**src/rtl/req_queue3_pkg.sv**
```systemverilog
// req_queue3_pkg
//   Shared definitions for the three-channel request queue:
//   channel count, channel-index width, drop-counter width, and
//   grant decoding helpers.
package req_queue3_pkg;

    localparam int unsigned NUM_CH = 3;
    localparam int unsigned CH_W   = 2;
    localparam int unsigned DROP_W = 8;

    // Index of the set bit of a one-hot vector; only meaningful when
    // the vector really is one-hot.
    function automatic logic [CH_W-1:0] onehot_to_idx(input logic [NUM_CH-1:0] oh);
        onehot_to_idx = '0;
        for (int unsigned i = 0; i < NUM_CH; i++) begin
            if (oh[i]) onehot_to_idx = CH_W'(i);
        end
    endfunction

    function automatic logic is_onehot(input logic [NUM_CH-1:0] oh);
        is_onehot = (oh != '0) && ((oh & (oh - 1'b1)) == '0);
    endfunction

endpackage

```
**src/rtl/req_queue3_fifo.sv**
```systemverilog
// req_fifo
//   Single-channel FIFO of DEPTH entries (DEPTH a power of two, >= 2)
//   with wrapping pointers and an occupancy count 0..DEPTH.
//   Ports:
//     clk, asrst   clock, asynchronous active-high reset
//     push, wdata  write strobe and data (ignored when full)
//     pop          read strobe (ignored when empty)
//     rdata        head entry, combinational from registered state
//     full, empty  occupancy flags
module req_fifo #(
    parameter int unsigned DW    = 8,
    parameter int unsigned DEPTH = 4
) (
    input  logic          clk,
    input  logic          asrst,
    input  logic          push,
    input  logic          pop,
    input  logic [DW-1:0] wdata,
    output logic [DW-1:0] rdata,
    output logic          full,
    output logic          empty
);

    localparam int unsigned AW       = (DEPTH > 1) ? $clog2(DEPTH) : 1;
    localparam logic [AW:0] FULL_CNT = (AW + 1)'(DEPTH);

    logic [DW-1:0] mem [DEPTH];
    logic [AW-1:0] wptr;
    logic [AW-1:0] rptr;
    logic [AW:0]   count;
    logic          do_push;
    logic          do_pop;

    assign full    = (count == FULL_CNT);
    assign empty   = (count == '0);
    assign rdata   = mem[rptr];
    assign do_push = push & ~full;
    assign do_pop  = pop & ~empty;

    // Storage carries no reset: stale entries are unreachable once the
    // pointers and count are cleared.
    always_ff @(posedge clk) begin
        if (do_push) mem[wptr] <= wdata;
    end

    // Pointers wrap naturally because DEPTH is a power of two.
    always_ff @(posedge clk or posedge asrst) begin
        if (asrst) begin
            wptr  <= '0;
            rptr  <= '0;
            count <= '0;
        end else begin
            if (do_push) wptr <= wptr + 1'b1;
            if (do_pop)  rptr <= rptr + 1'b1;
            case ({do_push, do_pop})
                2'b10:   count <= count + 1'b1;
                2'b01:   count <= count - 1'b1;
                default: count <= count;
            endcase
        end
    end

endmodule

```
**src/rtl/req_queue3.sv**
```systemverilog
// req_queue3
//   Three independent request FIFOs feeding an external round-robin
//   arbiter. A one-hot grant pops the granted channel; the popped
//   payload and channel index are registered one cycle later.
//   Ports:
//     clk, asrst   clock, asynchronous active-high reset
//     en           enables request presentation and pops
//     in_vld/data  per-channel push strobe and payload (ch i at [i*DW +: DW])
//     in_rdy       per-channel not-full
//     req_vld      per-channel request (en & non-empty)
//     grant        one-hot grant from the arbiter
//     out_vld/data/ch  registered pop result
//     drop_cnt     per-channel saturating count of refused pushes
//   Build option: define REQ_QUEUE_DROP_CNT_EN to build the drop counters;
//   otherwise drop_cnt is tied to zero.
module req_queue3
    import req_queue3_pkg::*;
#(
    parameter int unsigned DW    = 8,
    parameter int unsigned DEPTH = 4
) (
    input  logic                     clk,
    input  logic                     asrst,
    input  logic                     en,
    input  logic [NUM_CH-1:0]        in_vld,
    input  logic [NUM_CH*DW-1:0]     in_data,
    output logic [NUM_CH-1:0]        in_rdy,
    output logic [NUM_CH-1:0]        req_vld,
    input  logic [NUM_CH-1:0]        grant,
    output logic                     out_vld,
    output logic [DW-1:0]            out_data,
    output logic [CH_W-1:0]          out_ch,
    output logic [NUM_CH*DROP_W-1:0] drop_cnt
);

    logic [DW-1:0]     rdata [NUM_CH];
    logic [NUM_CH-1:0] full;
    logic [NUM_CH-1:0] empty;
    logic [NUM_CH-1:0] push;
    logic [NUM_CH-1:0] pop;
    logic [DW-1:0]     pop_data;

    assign in_rdy  = ~full;
    assign req_vld = {NUM_CH{en}} & ~empty;
    assign push    = in_vld & in_rdy;
    assign pop     = is_onehot(grant) ? (grant & req_vld) : '0;

    for (genvar g = 0; g < NUM_CH; g++) begin : g_ch
        req_fifo #(
            .DW    (DW),
            .DEPTH (DEPTH)
        ) u_fifo (
            .clk   (clk),
            .asrst (asrst),
            .push  (push[g]),
            .pop   (pop[g]),
            .wdata (in_data[g*DW +: DW]),
            .rdata (rdata[g]),
            .full  (full[g]),
            .empty (empty[g])
        );
    end

    always_comb begin
        pop_data = '0;
        for (int unsigned i = 0; i < NUM_CH; i++) begin
            if (pop[i]) pop_data = rdata[i];
        end
    end

    always_ff @(posedge clk or posedge asrst) begin
        if (asrst) begin
            out_vld  <= 1'b0;
            out_data <= '0;
            out_ch   <= '0;
        end else begin
            out_vld <= |pop;
            if (|pop) begin
                out_data <= pop_data;
                out_ch   <= onehot_to_idx(grant);
            end
        end
    end

`ifdef REQ_QUEUE_DROP_CNT_EN
    logic [DROP_W-1:0] drop_q [NUM_CH];

    always_ff @(posedge clk or posedge asrst) begin
        if (asrst) begin
            for (int unsigned i = 0; i < NUM_CH; i++) drop_q[i] <= '0;
        end else begin
            for (int unsigned i = 0; i < NUM_CH; i++) begin
                if (in_vld[i] && !in_rdy[i] && (drop_q[i] != '1))
                    drop_q[i] <= drop_q[i] + 1'b1;
            end
        end
    end

    always_comb begin
        drop_cnt = '0;
        for (int unsigned i = 0; i < NUM_CH; i++) drop_cnt[i*DROP_W +: DROP_W] = drop_q[i];
    end
`else
    assign drop_cnt = '0;
`endif

endmodule

```
**config.mk**
```make
export PLATFORM = asap7
export DESIGN_NAME = req_queue3
export DESIGN_NICKNAME = d
export VERILOG_FILES = /design/src/rtl/req_queue3_pkg.sv /design/src/rtl/req_queue3_fifo.sv /design/src/rtl/req_queue3.sv
export SDC_FILE = /design/constraint.sdc
export NUM_CORES = 1
export LEC_CHECK = 0
export BUFFER_PORTS_ARGS = -buffer_cell BUFx2_ASAP7_75t_R
export CORE_UTILIZATION = 60
export CORNER = BC
export DETAILED_ROUTE_END_ITERATION = 16
export PLACE_DENSITY = 0.87
export SETUP_SLACK_MARGIN = 40.0
export SYNTH_ARGS = -nofsm -noshare
export SYNTH_HDL_FRONTEND = slang
export SYNTH_HIERARCHICAL = 1
export SYNTH_MINIMUM_KEEP_SIZE = 0
export SYNTH_SLANG_ARGS = --single-unit
```
**constraint.sdc**
```tcl
# times in ps, capacitances in fF
create_clock -name clk -period 260 [get_ports clk]
set_input_delay 0 -clock clk [delete_from_list [all_inputs] [get_ports clk]]
set_output_delay 0 -clock clk [all_outputs]
set_load 0.5 [all_outputs]
```
==> flow_summary.toml, run 1 <==
[status]
status = "completed"

[layout]
fin_nets = 1015
area_growth_pct = 23.6
antenna_cells = 0
final_cell_mix = "BUFx2, NAND2x1, DFFHQNx1, INVx1, OA21x2"
final_util = 0.762
layout_commonest_cell = "BUFx2"
final-instance-count-excl-fill = 1087
fillCellCount = 621
drive_above_1_share = 0.461

[sta]
max_freq_mhz = 4530
worst_slack_ps = 39.1
timing.final.crit_share = 0.850
slew_viol_final = 0
slew_headroom = 0.717
setup_viol = 0
skew_ps = 5.46
fin_setup_tns_ps = 0
period_minus_slack_ps = 221
worstMarginPinSlew_ps = 90.4
hold_viol = 0
rsz0062_at_grt = "no"

[hold_path]
hp-class = "input port to register"
hold_start = "grant[2]"
whs_path_depth = 6

[setup_path]
cp.depth = 11
required_ps = 312
critPathArrivalTime_ps = 273
crit_buf_inv = 4
r2r_start = "g_ch[1].u_fifo/count[0]"
crit_fanout = 13
slowest_delay_ps = 47
critPathCaptureType = "register"
cpMaxStageDelayCell = "DFFASRHQNx1"
start_kind = "register"
worstPathCellList = "BUFx3, AND2x4, AND2x4, INVx2, AND2x4, AND3x4, OAI21x1, BUFx6f, NAND2x1, OA21x2, BUFx2"
worst_path_most_repeated_cell = "AND2x4"
startpoint = "g_ch[1].u_fifo/count[0]"
criticalPathCategory = "register to register"
r2r_cells = 11
critPathTopFamily = "simple AND/OR/NAND/NOR gates"

[route]
via_per_inst = 6.99
first_pass_iters = 4
post-route-drc-count = 0
drt_wl_total_mm = 2.25
avgRoutedWirePerCell_um = 2.07
vias = 7603
drt-initial-drc-count = 204
ant_nets = 0

[floorplan]
dieArea_um2 = 216
fp.dieW_um = 14.7
ios = 74
initial_core_util = 0.617
fp.dieH_um = 14.7
core_area_um2 = 157
row_count = 46

[logic_synthesis]
yosysSeqAreaShare = 0.414
yosysUniqueCellTypes = 36
synth_top_area_share = 0.289
ys_warn_count = 35
synth.largest_area_cell = "DFFHQNx1"
synth_area_leaders = "DFFHQNx1, DFFASRHQNx1, NAND2x1"
synthCells = 744
synth_area_um2 = 96.8
synth_seq_cells = 128
postSynthAreaPerCell_um2 = 0.130

[clocking]
tritoncts = "done"
clk_latency_ps = 63
h-tree-depth = 4
clkTransAtPathRegs_ps = 12
numCtsBuffers = 17
cts_root_buf = "BUFx4"
cts_buffer_depth = 2
cts.sinks = 128

[global_routing]
grt_pass1_wl_mm = 3.29
grt_pass1_vias = 6975
grt-ovfl-total = 0
grt_max_degree = 35
grt_usage = 0.119

[run]
drv_cap = 0

[placement]
dp_hpwl_mm = 1.27
io_buffers = 49
pre_cts_ws_ps = 12.5
dpl.cell_count = 880
place_congestion = 0.547

[pwr]
power_mw = 4.90
p_per_area_nw_per_um2 = 41000
p_leak_nw = 72.6
ir_drop_mv = 9.84
-- repair_timing --
action / in CTS / in global routing
gates resized for setup: 1 / 1
hold buffers: 127 / 0
hold endpoints to repair: 142 / 0
gates cloned: 0 / 3
setup buffers: 13 / 32
endpoints found under the setup margin: 56 / 38
pin swaps: 0 / 7
-- synthesized netlist by cell type, drive strengths merged --
library cell,n
XOR2,3
AND4,6
AND2,15
AOI21,1
AO221,8
AO211,3
DFFHQN,96
OR3,17
BUF,71
AO22,2
AND5,1
OR5,1
NOR2,30
OAI21,10
INV,91
TIELO,1
AO21,74
NAND2,110
OA21,78
AND3,30
TIEHI,4
OR4,3
DFFASRHQN,32
OA211,42
XNOR2,12
OR2,3
-- path summary, 6_finish.rpt --
check                                           end  slack, ps
max                        g_ch[1].u_fifo/mem[0][5]         39
min                                       out_ch[0]          1
max reg2reg                g_ch[1].u_fifo/mem[0][5]         39
min reg2reg                               out_ch[0]         39
max in group asynchronous               out_data[6]        230
min in group asynchronous    g_ch[2].u_fifo/wptr[1]          3
-- cell type report --
type	count	area, um2	area share
inverter	91	4.21	0.0352
clock buffer	26	5.03	0.0420
tap	92	2.68	0.0224
multi-input combinational	452	46.1	0.385
tie	56	2.45	0.0205
timing repair buffer	236	18.5	0.155
clock inverter	6	0.496	0.00414
sequential	128	40.1	0.335
-- logic make-up after synthesis --
kind of cell / share of synthesized area
buffers and inverters: 0.118
flip-flops: 0.414
AO/OA/AOI/OAI: 0.236
XOR/XNOR: 0.0248
AND/OR/NAND/NOR: 0.205
other: 0.00226
-- flip-flops by register name, summed over array words and instances, names as in the netlist --
register	cells
g_ch.u_fifo/mem	96
out_ch	2
g_ch.u_fifo/wptr	6
out_vld	1
g_ch.u_fifo/count	9
out_data	8
g_ch.u_fifo/rptr	6
-- report_power, final --
group	internal, mW	leakage [nW]	switching, mW	total [mW]
logic	1.30	49.4	1.08	2.38
registers	1.39	18.0	0.277	1.67
clock network	0.548	5.10	0.312	0.860
-- layer usage --
metal | vias to the layer above | track usage | wire length (um)
M1 | 2857 | - | -
M2 | 3993 | 0.246 | 679
M3 | 674 | 0.255 | 1190
M4 | 79 | 0.0424 | 321
M5 | 0 | 0.0328 | 65
M6 | 0 | 0 | 0
M7 | - | 0 | 0
-- worst register-to-register path: stages (launching register included) --
cell and delay [ps]:
DFFASRHQNx1 47, BUFx3 19, AND2x4 15, AND2x4 13, INVx2 6, AND2x4 19
AND3x4 22, OAI21x1 9, BUFx6f 17, NAND2x1 19, OA21x2 17, BUFx2 12
-- stage by stage --
step / instance area [um2] / hold WS [ps]
floorplan: 99.8 / -2.56
global placement: 100 / 15.8
detailed placement: 100 / 15.4
CTS: 116 / 0.392
global route: 120 / 0.506
finish: 120 / 1.49
No activity file was read; power rests on OpenSTA's default activity.
==> run 2: changes to the inputs <==
--- a/config.mk
+++ b/config.mk
@@ -6,10 +6,10 @@
 export NUM_CORES = 1
 export LEC_CHECK = 0
 export BUFFER_PORTS_ARGS = -buffer_cell BUFx2_ASAP7_75t_R
-export CORE_UTILIZATION = 60
+export CORE_UTILIZATION = 54
 export CORNER = BC
 export DETAILED_ROUTE_END_ITERATION = 16
-export PLACE_DENSITY = 0.87
+export PLACE_DENSITY = 0.83
 export SETUP_SLACK_MARGIN = 40.0
 export SYNTH_ARGS = -nofsm -noshare
 export SYNTH_HDL_FRONTEND = slang
==> constraint.sdc (replaced) <==
# times in ps, capacitances in fF
create_clock -name clk -period 200 [get_ports clk]
set_input_delay 0 -clock clk [delete_from_list [all_inputs] [get_ports clk]]
set_output_delay 0 -clock clk [all_outputs]
set_load 0.5 [all_outputs]
==> run 2 against run 1 <==
The run now ends with negative setup slack unresolved. Clock-buffer cell count down 1. Worst setup slack worse by 41 ps. Die area up 9.6%. Critical path type unchanged.
==> flow_summary.toml, run 2 (synthesized netlist as in run 1, its figures left out) <==
[status]
status = "complete, but fails checks"
violations = "negative setup slack"

[route]
via_per_inst = 6.73
post-route-drc-count = 0
ant_nets = 0
drt-initial-drc-count = 195
avgRoutedWirePerCell_um = 1.85
first_pass_iters = 4
drt_wl_total_mm = 2.03
vias = 7371

[global_routing]
grt_max_degree = 35
grt_usage = 0.106
grt-ovfl-total = 0
grt_pass1_wl_mm = 3.19
grt_pass1_vias = 6886

[layout]
final-instance-count-excl-fill = 1096
largest_registers = "g_ch.u_fifo/mem: 96 flops, g_ch.u_fifo/count: 9 flops, out_data: 8 flops"
final_cell_mix = "BUFx2, DFFHQNx1, NAND2x1, INVx1, OA21x2"
antenna_cells = 0
largest_register = "g_ch.u_fifo/mem"
largest_reg_flops = 96
area_growth_pct = 28.4
fillCellCount = 742
drive_above_1_share = 0.506
layout_commonest_cell = "BUFx2"
finalInstanceArea_um2 = 124
fin_nets = 1018
final_util = 0.704

[placement]
pre_cts_ws_ps = -0.570
place_area_um2 = 104
io_buffers = 49
dp_hpwl_mm = 1.20
dpl.cell_count = 914
place_congestion = 0.578

[sta]
skew_ps = 4.62
hold_slack_ps = 2.33
fin_setup_tns_ps = -3.67
max_freq_mhz = 4940
hold_viol = 0
slew_viol_final = 0
slew_headroom = 0.777
period_minus_slack_ps = 202
rsz0062_at_grt = "yes"
worstMarginPinSlew_ps = 71.3
setup_viol = 5
timing.final.crit_share = 1.01
worst_slack_ps = -2.23

[pwr]
sw_frac_of_total = 0.340
seq_power_share = 0.345
ir_drop_mv = 13.8
p_clk_frac = 0.172
p_switching_mw = 2.20
p_per_area_nw_per_um2 = 51900
p_leak_nw = 78.0
power_mw = 6.45
p_int_mw = 4.25
pwr-share-comb = 0.483

[hold_path]
hold_start = "in_data[16]"
hp-class = "input port to register"

[run]
drv_cap = 0

[setup_path]
startpoint = "g_ch[2].u_fifo/count[1]"
criticalPathCategory = "register to register"
rrSetupSlack_ps = -2
start_kind = "register"
r2r_start = "g_ch[2].u_fifo/count[1]"
critPathArrivalTime_ps = 256
required_ps = 254
crit_fanout = 8
critPathCaptureType = "register"

[floorplan]
ios = 74
fp.dieH_um = 15.4
dieArea_um2 = 237
core_area_um2 = 176
fp.dieW_um = 15.4
initial_core_util = 0.549
row_count = 49

[clocking]
cts_root_buf = "BUFx4"
clk_latency_ps = 62
h-tree-depth = 4
cts.sinks = 128
cts_buffer_depth = 2
numCtsBuffers = 17
clkTransAtPathRegs_ps = 12
tritoncts = "done"
run 2: power groups by stage:
stage	registers (mW)	clock network, mW	logic [mW]
final	2.23	1.11	3.11
after global routing	2.25	1.14	3.23
after CTS	2.20	1.11	3.01
after detailed placement	2.21	0	2.77
after global placement	2.20	0	2.75
after floorplan	2.15	0	2.59
run 2: path summary, 6_finish.rpt:
kind / end / cells after the start
worst max-delay path: g_ch[2].u_fifo/mem[0][5] / 9
worst min-delay path: g_ch[2].u_fifo/mem[3][0] / 6
worst max register to register: g_ch[2].u_fifo/mem[0][5] / 9
worst min register to register: out_ch[0] / 1
max in group asynchronous: out_data[4] / 7
min in group asynchronous: g_ch[1].u_fifo/wptr[0] / 7
run 2: layer usage:
layer	vias to the layer above	part of all wire	wire (um)	GRT usage
M2	3952	0.35	713	0.241
M7	-	0	0	0
M4	62	0.12	236	0.0312
M6	0	0	0	0
M5	0	0.030	60	0.0254
M3	491	0.50	1020	0.219
M1	2866	-	-	-
run 2: repair_timing:
action,CTS,global route
setup endpoints to repair,134,134
hold endpoints to repair,141,1
pin swaps,23,15
setup buffers,20,5
cloned,8,1
hold buffers,115,1
gates resized for setup,35,24
run 2: worst max-delay path, stage by stage, from the launching register on:
cell and delay (ps):
DFFASRHQNx1 48, AND2x4 20, AND2x4 13, INVx3 5, AND2x4 18, AND3x4 21
OAI21x1 11, BUFx6f 20, NAND2x1 13, OA21x2 17
run 2: area by class of cell:
class,count,area [um2],area share
clock inverter,7,0.539,0.00434
multi-input combinational,453,49.1,0.395
inverter,91,4.36,0.0351
tap,98,2.86,0.0230
sequential,128,40.1,0.323
tie,56,2.45,0.0197
clock buffer,25,4.93,0.0397
timing repair buffer,238,19.9,0.160
